==> src/rtl/riscv_defines.sv <==
// Shared widths, load/store type encodings and LSU FSM state type.
// Latency: n/a (definitions only).
// Backpressure: n/a (definitions only).
package riscv_defines;

    localparam int WORD_WIDTH       = 32;
    localparam int LOAD_TYPE_WIDTH  = 3;
    localparam int STORE_TYPE_WIDTH = 2;

    localparam logic [2:0] LD_NONE = 3'b000;
    localparam logic [2:0] LD_LB   = 3'b001;
    localparam logic [2:0] LD_LH   = 3'b010;
    localparam logic [2:0] LD_LW   = 3'b011;
    localparam logic [2:0] LD_LBU  = 3'b101;
    localparam logic [2:0] LD_LHU  = 3'b110;

    localparam logic [1:0] ST_NONE = 2'b00;
    localparam logic [1:0] ST_SB   = 2'b01;
    localparam logic [1:0] ST_SH   = 2'b10;
    localparam logic [1:0] ST_SW   = 2'b11;

    typedef enum logic [1:0] {
        LSU_IDLE        = 2'b00,
        LSU_REQ         = 2'b01,
        LSU_WAIT_RVALID = 2'b10
    } lsu_state_t;

endpackage

==> src/rtl/lsu_load_align.sv <==
// Extracts the addressed byte/half/word from a read word and sign/zero-extends it.
// Latency: purely combinational.
// Backpressure: none.
module lsu_load_align
    import riscv_defines::*;
(
    input  logic [31:0] rdata,
    input  logic [1:0]  offset,
    input  logic [2:0]  load_type,
    output logic [31:0] data
);

    logic [31:0] shifted;

    assign shifted = rdata >> {offset, 3'b000};

    // Select width and extension from the load type.
    always_comb begin
        data = shifted;
        case (load_type)
            LD_LB:   data = {{24{shifted[7]}}, shifted[7:0]};
            LD_LH:   data = {{16{shifted[15]}}, shifted[15:0]};
            LD_LBU:  data = {24'h000000, shifted[7:0]};
            LD_LHU:  data = {16'h0000, shifted[15:0]};
            default: data = shifted;
        endcase
    end

endmodule

==> src/rtl/load_store_unit.sv <==
// Write-back stage load/store unit: OBI req/gnt/rvalid handshake, byte lanes, load alignment.
// Latency: non-memory ops same cycle; memory ops 1 accept cycle + REQ until gnt + wait until rvalid.
// Backpressure: stall_o holds the pipeline while a transaction is outstanding; one transaction at a time.
module load_store_unit
    import riscv_defines::*;
#(
    parameter int WORD_WIDTH       = 32,
    parameter int LOAD_TYPE_WIDTH  = 3,
    parameter int STORE_TYPE_WIDTH = 2
) (
    input  logic                        clk,
    input  logic                        rst_n,
    input  logic                        valid_i,
    input  logic [WORD_WIDTH-1:0]       ex_data_i,
    input  logic [WORD_WIDTH-1:0]       store_data_i,
    input  logic [LOAD_TYPE_WIDTH-1:0]  load_type_i,
    input  logic [STORE_TYPE_WIDTH-1:0] store_type_i,
    input  logic                        write_en_i,
    output logic                        data_req_o,
    output logic [WORD_WIDTH-1:0]       data_addr_o,
    output logic                        data_we_o,
    output logic [3:0]                  data_be_o,
    output logic [WORD_WIDTH-1:0]       data_wdata_o,
    input  logic [WORD_WIDTH-1:0]       data_rdata_i,
    input  logic                        data_rvalid_i,
    input  logic                        data_gnt_i,
    output logic [WORD_WIDTH-1:0]       writeback_data_o,
    output logic                        writeback_valid_o,
    output logic                        stall_o,
    output logic                        misaligned_o
);

    lsu_state_t                 state_q, state_d;
    logic [LOAD_TYPE_WIDTH-1:0] ld_type_q;
    logic [1:0]                 offset_q;
    logic                       wen_q;

    logic                  is_load, is_store, mem_op, misaligned, accept;
    logic [1:0]            size;
    logic [1:0]            offset;
    logic [3:0]            be_new;
    logic [WORD_WIDTH-1:0] wdata_new;
    logic [WORD_WIDTH-1:0] load_data;
    logic                  stall_raw, wb_valid_raw;

    // Load wins when both type fields are set; size code 01 byte, 10 half, else word.
    assign is_load  = (load_type_i != LD_NONE);
    assign is_store = (store_type_i != ST_NONE);
    assign mem_op   = valid_i & (is_load | is_store);
    assign size     = is_load ? load_type_i[1:0] : store_type_i;
    assign offset   = ex_data_i[1:0];
    assign accept   = (state_q == LSU_IDLE) & mem_op & ~misaligned;

    // Alignment check, byte enables and replicated store data for the incoming op.
    always_comb begin
        misaligned = 1'b0;
        be_new     = 4'b1111;
        wdata_new  = store_data_i;
        case (size)
            2'b01: begin
                be_new    = 4'b0001 << offset;
                wdata_new = {4{store_data_i[7:0]}};
            end
            2'b10: begin
                misaligned = offset[0];
                be_new     = offset[1] ? 4'b1100 : 4'b0011;
                wdata_new  = {2{store_data_i[15:0]}};
            end
            default: begin
                misaligned = (offset != 2'b00);
            end
        endcase
    end

    lsu_load_align u_load_align (
        .rdata     (data_rdata_i),
        .offset    (offset_q),
        .load_type (ld_type_q),
        .data      (load_data)
    );

    // Next-state logic; gnt and rvalid are only honoured in their own states.
    always_comb begin
        state_d = state_q;
        case (state_q)
            LSU_IDLE:        if (accept)        state_d = LSU_REQ;
            LSU_REQ:         if (data_gnt_i)    state_d = LSU_WAIT_RVALID;
            LSU_WAIT_RVALID: if (data_rvalid_i) state_d = LSU_IDLE;
            default:                            state_d = LSU_IDLE;
        endcase
    end

    // Stall, request and write-back muxing; stall drops in the rvalid cycle.
    always_comb begin
        data_req_o       = (state_q == LSU_REQ);
        stall_raw        = ((state_q != LSU_IDLE) &
                            ~((state_q == LSU_WAIT_RVALID) & data_rvalid_i)) | accept;
        writeback_data_o = ex_data_i;
        wb_valid_raw     = 1'b0;
        if ((state_q == LSU_IDLE) & ~mem_op) begin
            wb_valid_raw = valid_i & write_en_i;
        end else if ((state_q == LSU_WAIT_RVALID) & data_rvalid_i & (ld_type_q != LD_NONE)) begin
            writeback_data_o = load_data;
            wb_valid_raw     = wen_q;
        end
        stall_o           = rst_n & stall_raw;
        writeback_valid_o = rst_n & wb_valid_raw;
    end

    // State, captured request fields and the misaligned pulse.
    always_ff @(posedge clk) begin
        if (!rst_n) begin
            state_q      <= LSU_IDLE;
            data_addr_o  <= '0;
            data_we_o    <= 1'b0;
            data_be_o    <= 4'b0000;
            data_wdata_o <= '0;
            ld_type_q    <= LD_NONE;
            offset_q     <= 2'b00;
            wen_q        <= 1'b0;
            misaligned_o <= 1'b0;
        end else begin
            state_q      <= state_d;
            misaligned_o <= (state_q == LSU_IDLE) & mem_op & misaligned;
            if (accept) begin
                data_addr_o  <= {ex_data_i[WORD_WIDTH-1:2], 2'b00};
                data_we_o    <= ~is_load;
                data_be_o    <= be_new;
                data_wdata_o <= wdata_new;
                ld_type_q    <= is_load ? load_type_i : LD_NONE;
                offset_q     <= offset;
                wen_q        <= write_en_i;
            end
        end
    end

endmodule

==> config.mk <==
export PLATFORM = ihp-sg13g2
export DESIGN_NAME = load_store_unit
export DESIGN_NICKNAME = d
export VERILOG_FILES = /design/src/rtl/riscv_defines.sv /design/src/rtl/lsu_load_align.sv /design/src/rtl/load_store_unit.sv
export SDC_FILE = /design/constraint.sdc
export NUM_CORES = 1
export LEC_CHECK = 0
export ABC_AREA = 1
export BUFFER_PORTS_ARGS = -buffer_cell sg13g2_buf_2
export CAP_MARGIN = 10
export CELL_PAD_IN_SITES_DETAIL_PLACEMENT = 1
export CELL_PAD_IN_SITES_GLOBAL_PLACEMENT = 1
export CORE_ASPECT_RATIO = 0.7
export CORE_MARGIN = 18
export CORE_UTILIZATION = 41
export CTS_BUF_LIST = sg13g2_buf_2
export DETAILED_ROUTE_END_ITERATION = 10
export HOLD_SLACK_MARGIN = 0.1
export PLACE_DENSITY = 0.94
export SYNTH_ARGS = -nofsm -noshare
export SYNTH_HDL_FRONTEND = slang
export SYNTH_SLANG_ARGS = --single-unit
==> constraint.sdc <==
create_clock -name clk -period 1.9 [get_ports clk]
set_input_delay 0.19 -clock clk [delete_from_list [all_inputs] [get_ports clk]]
set_output_delay 0.19 -clock clk [all_outputs]
set_load 0.005 [all_outputs]
==> ihp-sg13g2_excerpts/config.mk <==
# Some lines of ihp-sg13g2/config.mk
# A value set with ?= is a default, which the design's own settings replace.
export DONT_USE_CELLS += \
sg13g2_lgcp_1 \
sg13g2_sighold \
sg13g2_slgcp_1 \
sg13g2_dfrbp_2
export IO_PLACER_V ?= Metal2
export IO_PLACER_H ?= Metal3
export CORE_MARGIN ?= 17.5
export PLACE_DENSITY ?= 0.65
export MIN_ROUTING_LAYER    ?= Metal2
export MAX_ROUTING_LAYER    ?= Metal5
==> ihp-sg13g2_excerpts/tech.lef <==
# Some lines of ihp-sg13g2/lef/sg13g2_tech.lef
LAYER Metal2
  TYPE ROUTING ;
  DIRECTION VERTICAL ;
  PITCH 0.48 ;
  WIDTH 0.20 ;
END Metal2
LAYER Metal3
  TYPE ROUTING ;
  DIRECTION HORIZONTAL ;
  PITCH 0.42 ;
  WIDTH 0.20 ;
END Metal3
LAYER Metal4
  TYPE ROUTING ;
  DIRECTION VERTICAL ;
  PITCH 0.48 ;
  WIDTH 0.20 ;
END Metal4
LAYER Metal5
  TYPE ROUTING ;
  DIRECTION HORIZONTAL ;
  PITCH 0.42 ;
  WIDTH 0.20 ;
END Metal5
# Some lines of ihp-sg13g2/lef/sg13g2_stdcell.lef
SITE CoreSite
  CLASS CORE ;
  SIZE 0.48 BY 3.78 ;
END CoreSite
==> ihp-sg13g2_excerpts/setRC.tcl <==
# Some lines of ihp-sg13g2/setRC.tcl
# Resistance in kohm and capacitance in pF, per um of wire. Final timing uses extracted values instead.
set_layer_rc -layer Metal2 -resistance 2.53519E-03 -capacitance 1.69121E-04
set_layer_rc -layer Metal3 -resistance 1.54329E-03 -capacitance 1.82832E-04
set_layer_rc -layer Metal4 -resistance 6.31424E-04 -capacitance 1.66454E-04
set_layer_rc -layer Metal5 -resistance 6.84051E-04 -capacitance 8.57431E-05
set_wire_rc -signal -resistance 2.07259E-03 -capacitance 1.73072E-04
set_wire_rc -clock -resistance 2.48603E-03 -capacitance 1.44812E-04
==> ihp-sg13g2_excerpts/cells.lib <==
/* An excerpt, not the whole library; the values are those that the flow read. It holds, for a
   selection of cell families, the type with the most total area after synthesis. It also covers
   part of the worst setup path after layout. Some of that path's arcs have their delay table, with
   only the index points near the path's slews and loads. Of an arc's conditions, only those that
   set its delay on the path are kept. Everything else is left out. */
/* ihp-sg13g2/lib/sg13g2_stdcell_typ_1p20V_25C.lib */
library (sg13g2_stdcell_typ_1p20V_25C) {
  delay_model : table_lookup;
  capacitive_load_unit (1,pf);
  leakage_power_unit : "1pW";
  time_unit : "1ns";
  voltage_unit : "1V";
  nom_temperature : 25;
  nom_voltage : 1.2;
  operating_conditions (sg13g2_stdcell_typ_1p20V_25C) {
    process : 1;
    temperature : 25;
    voltage : 1.2;
  }
  lu_table_template (TIMING_DELAY_7x7ds1) {
    variable_1 : input_net_transition;
    variable_2 : total_output_net_capacitance;
  }
  cell (sg13g2_a22oi_1) {
    area : 10.8486;
    pin (Y) {
      direction : "output";
      function : "!((A1*A2)+(B1*B2))";
      timing () {
        related_pin : "B2";
        timing_sense : negative_unate;
        timing_type : combinational;
        when : "(A1 * !A2)";
        cell_fall (TIMING_DELAY_7x7ds1) {
          index_1 ("0.0186, 0.0966");
          index_2 ("0.001, 0.0234, 0.039");
          values ( \
            "0.0346027, 0.128508, 0.192537", \
            "0.0598503, 0.170419, 0.23514" \
          );
        }
      }
    }
    pin (A1) {
      direction : "input";
      capacitance : 0.00310361;
    }
    pin (A2) {
      direction : "input";
      capacitance : 0.00309569;
    }
    pin (B1) {
      direction : "input";
      capacitance : 0.00303787;
    }
    pin (B2) {
      direction : "input";
      capacitance : 0.00301539;
    }
  }
  cell (sg13g2_buf_1) {
    area : 7.2576;
    pin (X) {
      direction : "output";
      function : "A";
      timing () {
        related_pin : "A";
        timing_sense : positive_unate;
        timing_type : combinational;
        cell_fall (TIMING_DELAY_7x7ds1) {
          index_1 ("0.0186, 0.0966, 0.174");
          index_2 ("0.001, 0.0234, 0.039, 0.0648");
          values ( \
            "0.0526983, 0.107891, 0.142774, 0.200168", \
            "0.0854813, 0.142136, 0.177085, 0.234525", \
            "0.105421, 0.163464, 0.198522, 0.256115" \
          );
        }
      }
    }
    pin (A) {
      direction : "input";
      capacitance : 0.00226339;
    }
  }
  cell (sg13g2_buf_2) {
    area : 9.072;
    pin (X) {
      direction : "output";
      function : "A";
      timing () {
        related_pin : "A";
        timing_sense : positive_unate;
        timing_type : combinational;
        cell_fall (TIMING_DELAY_7x7ds1) {
          index_1 ("0.0186, 0.0966");
          index_2 ("0.001, 0.0468, 0.078");
          values ( \
            "0.0610477, 0.122568, 0.157706", \
            "0.0973287, 0.160149, 0.195372" \
          );
        }
      }
    }
    pin (A) {
      direction : "input";
      capacitance : 0.00261926;
    }
  }
  cell (sg13g2_dfrbpq_1) {
    area : 48.9888;
    cell_leakage_power : 510.516;
    pin (Q) {
      direction : "output";
      function : "IQ";
      timing () {
        related_pin : "CLK";
        timing_sense : non_unate;
        timing_type : rising_edge;
        cell_rise (TIMING_DELAY_7x7ds1) {
          index_1 ("0.0186, 0.0966");
          index_2 ("0.0234, 0.039, 0.0648");
          values ( \
            "0.221556, 0.264872, 0.336742", \
            "0.259702, 0.303134, 0.374646" \
          );
        }
      }
    }
    pin (CLK) {
      direction : "input";
      capacitance : 0.00276968;
    }
    pin (D) {
      direction : "input";
      capacitance : 0.00141962;
    }
    pin (RESET_B) {
      direction : "input";
      capacitance : 0.00508666;
    }
    ff (IQ,IQN) {
      clear : "RESET_B'";
      clocked_on : "CLK";
      next_state : "D";
    }
  }
  cell (sg13g2_inv_1) {
    area : 5.4432;
    cell_leakage_power : 63.0032;
    pin (Y) {
      direction : "output";
      function : "!(A)";
    }
    pin (A) {
      direction : "input";
      capacitance : 0.00286745;
    }
  }
  cell (sg13g2_inv_2) {
    area : 7.2576;
    pin (Y) {
      direction : "output";
      function : "!(A)";
      timing () {
        related_pin : "A";
        timing_sense : negative_unate;
        timing_type : combinational;
        cell_fall (TIMING_DELAY_7x7ds1) {
          index_1 ("0.0966, 0.174, 0.3294");
          index_2 ("0.001, 0.0468");
          values ( \
            "0.0342181, 0.117249", \
            "0.0429622, 0.15119", \
            "0.0539328, 0.201876" \
          );
        }
      }
    }
    pin (A) {
      direction : "input";
      capacitance : 0.00567488;
    }
  }
  cell (sg13g2_nand2_1) {
    area : 7.2576;
    cell_leakage_power : 81.2456;
    pin (Y) {
      direction : "output";
      function : "!(A*B)";
    }
    pin (A) {
      direction : "input";
      capacitance : 0.00288593;
    }
    pin (B) {
      direction : "input";
      capacitance : 0.00297812;
    }
  }
  cell (sg13g2_nand3_1) {
    area : 9.072;
    pin (Y) {
      direction : "output";
      function : "!(A*B*C)";
      timing () {
        related_pin : "A";
        timing_sense : negative_unate;
        timing_type : combinational;
        cell_rise (TIMING_DELAY_7x7ds1) {
          index_1 ("0.0186, 0.0966, 0.174");
          index_2 ("0.001, 0.0234, 0.039");
          values ( \
            "0.0256186, 0.0893872, 0.132626", \
            "0.0492942, 0.132368, 0.176997", \
            "0.0610425, 0.166523, 0.216295" \
          );
        }
      }
    }
    pin (A) {
      direction : "input";
      capacitance : 0.00287977;
    }
    pin (B) {
      direction : "input";
      capacitance : 0.00300949;
    }
    pin (C) {
      direction : "input";
      capacitance : 0.00297917;
    }
  }
  cell (sg13g2_nor2_1) {
    area : 7.2576;
    cell_leakage_power : 82.9235;
    pin (Y) {
      direction : "output";
      function : "!(A+B)";
    }
    pin (A) {
      direction : "input";
      capacitance : 0.00304068;
    }
    pin (B) {
      direction : "input";
      capacitance : 0.00291906;
    }
  }
  cell (sg13g2_o21ai_1) {
    area : 9.072;
    cell_leakage_power : 126.64;
    pin (Y) {
      direction : "output";
      function : "!((A1+A2)*B1)";
    }
    pin (A1) {
      direction : "input";
      capacitance : 0.00337155;
    }
    pin (A2) {
      direction : "input";
      capacitance : 0.0033406;
    }
    pin (B1) {
      direction : "input";
      capacitance : 0.00320963;
    }
  }
}
# Word-level counts from Yosys, hierarchy flattened
# Cells that the tools add are included.
# classes
addsub,0
n_mul,0
n_div,0
magnitude_cmp,0
n_eq_ne,11
shifts,2
n_mux,15
n_bitwise,17
n_reduce_logical,7
# op_table
cell,count
case mux 32 bit (4 select lines),1
2-to-1 mux 32 bit,2
case mux 32 bit (2 select lines),1
>> shifter 32 x 5 -> 32 bit,1
AND 1 bit,11
2-to-1 mux 2 bit,4
case mux 4 bit (2 select lines),1
== test 3 bit (second input constant),2
case mux 2 bit (3 select lines),1
nonzero test 2 bit,3
nonzero test 3 bit,2
== test 2 x 1 -> 1 bit (second input constant),2
== test 2 bit (second input constant),2
2-to-1 mux 4 bit,1
!= test 2 bit (second input constant),2
NOT 1 bit,4
left shift 1 x 2 -> 4 bit (first input constant),1
== test 3 x 1 -> 1 bit (second input constant),1
== test 3 x 2 -> 1 bit (second input constant),1
2-to-1 mux 3 bit,1
AND reduction 3 bit,1
zero test 2 bit,1
2-to-1 mux 1 bit,2
!= test 2 x 1 -> 1 bit (second input constant),1
2 further kinds,3
# word_totals
regBits,76
latch_bits,0
ramBits,0
romBits,0
in_bits,107
output_inout_bits,105
word_cells,61
mem_count,0

# Logic depth before layout (Yosys ltp)
# logic_depth
depth_word,8
ltp_mapped,13
ltp_nobuf,11

# Hierarchy
# A second synthesis with hierarchy kept.
# hier_totals
hier_cells,794
hier_area_um2,9821.1
# by_module_without_submodules
module,n_inst,cells_each,area_per_inst_um2
load_store_unit,1,629,8366.2
lsu_load_align,1,165,1454.9

# Least setup slack after synthesis
# Ideal clock, no wire load.
# synth_path
path_type,input to output
start,input load_type_i[1]
end,output stall_o
arrival_time_ns,0.938
t_required_ns,1.710
setup_slack_ns,0.772
stages,10
path_buffers,3
cell_sequence,nor2_2 > nand3_1 > nand2_2 > nand2_2 > nand3_1 > nand3_1 > buf_4 > buf_8 > buf_8 > a21oi_1
# synth_via
elab_chain_cells,8
word_cells_on_any_way,12
classes_between,2 x eq/ne; 2 x mux; 7 x bitwise; 1 x reduce/logical
# synth_rtl
element,line,source
start: declaration,load_store_unit.sv:16,"input logic [LOAD_TYPE_WIDTH-1:0] load_type_i,"
nonzero test 3 bit,load_store_unit.sv:47,assign is_load = (load_type_i != LD_NONE);
2-to-1 mux 2 bit,load_store_unit.sv:50,assign size = is_load ? load_type_i[1:0] : store_type_i;
== test 2 bit / == test 2 x 1 -> 1 bit (equally long branches),load_store_unit.sv:59,case (size)
case mux 1 bit (2 select lines),load_store_unit.sv:59,
NOT 1 bit,load_store_unit.sv:52,assign accept = (state_q == LSU_IDLE) & mem_op & ~misaligned;
AND 1 bit (*),load_store_unit.sv:52,
OR 1 bit (*),load_store_unit.sv:97,~((state_q == LSU_WAIT_RVALID) & data_rvalid_i)) | accept;
AND 1 bit (*),load_store_unit.sv:106,stall_o = rst_n & stall_raw;
end: declaration,load_store_unit.sv:29,"output logic stall_o,"
# Mark *: on every way between the ends. The rest lies on a longest branch, timed or not.

# Worst setup path in the final report
# layout_path
start,register offset_q[1]
end,output writeback_data_o[20]
# layout_via
elab_chain_cells,4
# layout_rtl
element,line,source
start: declaration,load_store_unit.sv:35,logic [1:0] offset_q;
start signal: assignment,load_store_unit.sv:131,offset_q <= offset;
>> shifter 32 x 5 -> 32 bit,lsu_load_align.sv:15,"assign shifted = rdata >> {offset, 3'b000};"
case mux 32 bit (4 select lines),lsu_load_align.sv:20,case (load_type)
2-to-1 mux 32 bit,load_store_unit.sv:102,end else if ((state_q == LSU_WAIT_RVALID) & data_rvalid_i & (ld_type_q != LD_NONE)) begin
2-to-1 mux 32 bit,load_store_unit.sv:100,if ((state_q == LSU_IDLE) & ~mem_op) begin
end: declaration,load_store_unit.sv:27,"output logic [WORD_WIDTH-1:0] writeback_data_o,"
# Every way passes these cells.

# Cells and area after synthesis, for the excerpt's cell types
# synth_cell_usage
lib_cell,count,area_um2
dfrbpq_1,76,3723.1
nand2_1,134,972.5
nor2_1,132,958.0
nand3_1,82,743.9
inv_1,62,337.5
o21ai_1,33,299.4
a22oi_1,24,260.4
buf_1,21,152.4
buf_2,13,117.9
inv_2,1,7.3
types not in the excerpt (21),157,1783.6
all cells,735,9356.0

# Worst setup path after layout, arc by arc
# Extracted parasitics: loads include the wires, and delays are computed at the effective capacitance, not at the whole load.
# layout_launch
path_type,register to output
launch_clock_arrival_ns,0.3372
# layout_arcs
lib_cell,arc,edges,wire_delay_in_ns,input_transition_ns,output_load_pF,cell_delay_ns
dfrbpq_1,CLK -> Q,rise -> rise,0.0000,0.0705,0.0271,0.2569
inv_2,A -> Y,rise -> fall,0.0004,0.1156,0.0269,0.0865
buf_1,A -> X,fall -> fall,0.0001,0.0663,0.0248,0.1316
nand2_1,B -> Y,fall -> rise,0.0003,0.0830,0.0036,0.0567
nand2_1,A -> Y,rise -> fall,0.0000,0.0402,0.0133,0.0908
nand3_1,A -> Y,fall -> rise,0.0001,0.0872,0.0038,0.0564
nand2_1,A -> Y,rise -> fall,0.0000,0.0435,0.0122,0.0875
a21oi_2,B1 -> Y,fall -> rise,0.0002,0.0892,0.0128,0.1010
buf_2,A -> X,rise -> rise,0.0002,0.0851,0.0383,0.1456
a22oi_1,B2 -> Y,rise -> fall,0.0002,0.0874,0.0089,0.0951
buf_2,A -> X,fall -> fall,0.0001,0.0830,0.0077,0.1002
# layout_path_end
arrival_time_ns,1.5472
t_required_ns,1.7100
setup_slack_ns,0.1628

==> flow_summary.yaml <==
outcome:
  run_status: "complete, but fails checks"
  failed_checks: "fanout limit"
floorplanning:
  well_tap_count: 0
  chipWidth_um: 217
  std_cell_rows: 33
  placeableCoreArea_um2: 22500
  die_span_y_um: 162
  initial_utilization: 0.417
  floorplan.die_area_um2: 35200
  pin_count: 212
placement:
  gp_congestion: 0.601
  io_buffer_count: 209
  hpwlAfterDp_um: 23600
  place.detailed.instances: 1039
clock_network:
  cts_sinks: 76
  cts_max_path_buffers: 2
  cts_tree: "done"
  cts_bufs_inserted: 17
  cts.root.buffer_cell: "buf_2"
  clk-insertion-delay-late_ns: 0.35
  worst_setup_hold_path_clk_slew_ns: 0.09
  clock_tree.htree_level_count: 4
critical_path:
  critical_path.reg2reg.startpoint: "state_q[0]$_SDFFE_PN0P_"
  worstPathRequired_ns: 1.71
  cp.arrival_ns: 1.55
  reg2reg_depth: 10
  cp-endpoint: "writeback_data_o[20]"
  setup.reg_to_reg.worst_slack_ns: 0.37
  kind_of_capture_point_of_the_worst_setup_path: "primary output"
  criticalPathCategory: "flip-flop to primary output"
  timing.critical_path.from_type: "flip-flop"
  worstReg2RegEnd: "data_addr_o[7]$_SDFFE_PN0P_"
  worstSetupStartpoint: "offset_q[1]$_SDFFE_PN0P_"
  worst-path-max-fanout: 8
sta:
  setup_violations: 0
  fmax_ghz: 0.576
  fin_worst_hold_slack_ns: 0.139
  finalClockSkew_ns: 0.0226
  fin_crit_sh: 0.914
  relSlewSlack: 0.909
  max_slew_violation_count: 0
  tns_ns: 0
  period_minus_slack_ns: 1.74
  fanout_violations: 1
  timing_hold_violations_final: 0
  max_slew.worst_pin.slew_ns: 0.228
cells_and_area:
  diodes: 0
  layout.filler_cells: 1738
  flow.area_growth_from_synthesis_pct: 32.2
  fin_cells: 1093
  post_route_cells_drive_above_1_share: 0.242
  fin_nets: 1198
synthesis:
  netlist_instances: 735
  syn_avg_cell_area_um2: 12.7
  synth_common_cells: "nand2_1, nor2_1, nand3_1"
  yosys.cell_types.count: 31
  yosysSeqAreaShare: 0.398
  synth.ff_latch_count: 76
  netlist.area_leader.share: 0.398
  ys_top_cells_by_area: "dfrbpq_1, nand2_1, nor2_1, nand3_1, inv_1"
  yosys_most_used_dff: "dfrbpq_1"
  synth_most_common_cell: "nand2_1"
  synthesis.yosys.warnings: 1
  netlist.top_cell.by_area: "dfrbpq_1"
  post_synth_instance_area_um2: 9360
detailed_routing:
  drt_first_iter_violations: 361
  wl_um: 28900
  detail-route-antenna-nets: 0
  route.detailed.wl_per_inst_um: 26.5
  wl_metal3_um: 13300
  routed-via-count: 5754
  detailedRoute.firstPassIterationCount: 5
  metal2_length_um: 14700
  route.detailed.vias_per_inst: 5.26
  route.detailed.drc: 0
  routed_wl_metal4_um: 887
power_and_ir_drop:
  ir_drop_mv: 4.65
  lkg_pwr_nw: 567
  power_density_nw_per_um2: 304
  design_power_total_mw: 3.77
global_route:
  grt_usage: 0.107
  grt_overflow_total: 0
  grt_start_max_net_pins: 17
  antenna_violations_before_repair: 0
  first_pass_grt_wire_length_um: 42600
  grt_pass1_vias: 6098
worst_hold_path:
  timing.hold.worst.class: "input pin to flip-flop"
  worstHoldStart: "ex_data_i[25]"
run:
  max-cap-violations: 0
## worst min-delay path by stage
stage	to	slack, ns	cells past startpoint
after CTS	data_wdata_o[5]$_SDFFE_PN0P_	0.10	4
after floorplan	data_be_o[0]$_SDFFE_PN0P_	0.28	2
final	data_addr_o[25]$_SDFFE_PN0P_	0.14	5
after global placement	data_be_o[0]$_SDFFE_PN0P_	0.30	2
after global routing	data_addr_o[8]$_SDFFE_PN0P_	0.11	5
after detailed placement	data_wdata_o[8]$_SDFFE_PN0P_	0.30	2
## critical path: stages (launching register included)
cell and delay (ns):
dfrbpq_1 0.26, inv_2 0.09, buf_1 0.13, nand2_1 0.06, nand2_1 0.09, nand3_1 0.06, nand2_1 0.09, a21oi_2 0.10
buf_2 0.15, a22oi_1 0.10, buf_2 0.10
## layout by cell type (no fill, tap or decap)
cell and instances:
nor3_2 1, nor2_1 132, inv_1 64, nand2_2 4, tielo 2, a21o_1 6, a21oi_1 26, nor2_2 7
o21ai_1 33, inv_4 1, nand3_1 82, buf_8 1, nand2_1 134, tiehi 76, buf_4 2, and2_1 8
dfrbpq_2 2, dfrbpq_1 74, and3_1 1, inv_2 3, buf_2 236, nor2b_2 6, nor3_1 1, a21oi_2 2
dlygate4sd3_1 27, nor2b_1 27, nand3b_1 11, mux2_1 1, nand2b_1 32, buf_1 66, nor4_1 1, a22oi_1 24
## cells by family after synthesis
group / after synthesis / share of synthesized area
other: 2 / 0.00155
buffers and inverters: 118 / 0.111
and+or+nand+nor: 447 / 0.392
DFF: 76 / 0.398
AOI/OAI and AO/OA: 91 / 0.0957
muxes: 1 / 0.00194
## registers in the layout, summed over array words and instances, names as in the netlist
register / count
data_be_o: 4
offset_q: 2
state_q: 2
data_addr_o: 30
data_we_o: 1
ld_type_q: 3
wen_q: 1
misaligned_o: 1
data_wdata_o: 32
## what timing repair did
action / in CTS / in global routing
resized for setup: 2 / 12
hold buffers: 8 / 19
endpoints found under the hold margin: 12 / 21
endpoints found under the setup margin: 10 / 31
pin swaps: 0 / 2
setup buffers: 0 / 6
## metal layers
| metal | GRT usage | share of wire | vias up |
|---|---|---|---|
| Metal1 | - | - | 3022 |
| Metal4 | 0.00385 | 0.031 | 4 |
| Metal5 | 0 | 0.0017 | - |
| Metal2 | 0.253 | 0.51 | 2576 |
| Metal3 | 0.180 | 0.46 | 152 |
## final cells by class
cell class | count | area (um2) | area share
clock buffers | 17 | 154 | 0.0125
clock inverters | 4 | 21.8 | 0.00176
inverters | 64 | 359 | 0.0290
multi-input cells | 539 | 4590 | 0.371
flip-flops and latches | 76 | 3730 | 0.301
tie cells | 78 | 566 | 0.0457
repair buffers | 315 | 2960 | 0.239
## metrics by stage
| step | worst slack, ns | utilization | area, um2 |
|---|---|---|---|
| floorplan | 0.772 | - | 9910 |
| global placement | 0.399 | 0.520 | 11700 |
| detailed placement | 0.327 | 0.520 | 11700 |
| CTS | 0.0330 | 0.534 | 12000 |
| global route | -0.00660 | 0.551 | 12400 |
| finish | 0.163 | 0.551 | 12400 |
## power by group
part	switching (mW)	internal (mW)
registers	0.0470	2.31
clock network	0.388	0.181
logic	0.461	0.381
(Power assumes the default switching activity.)
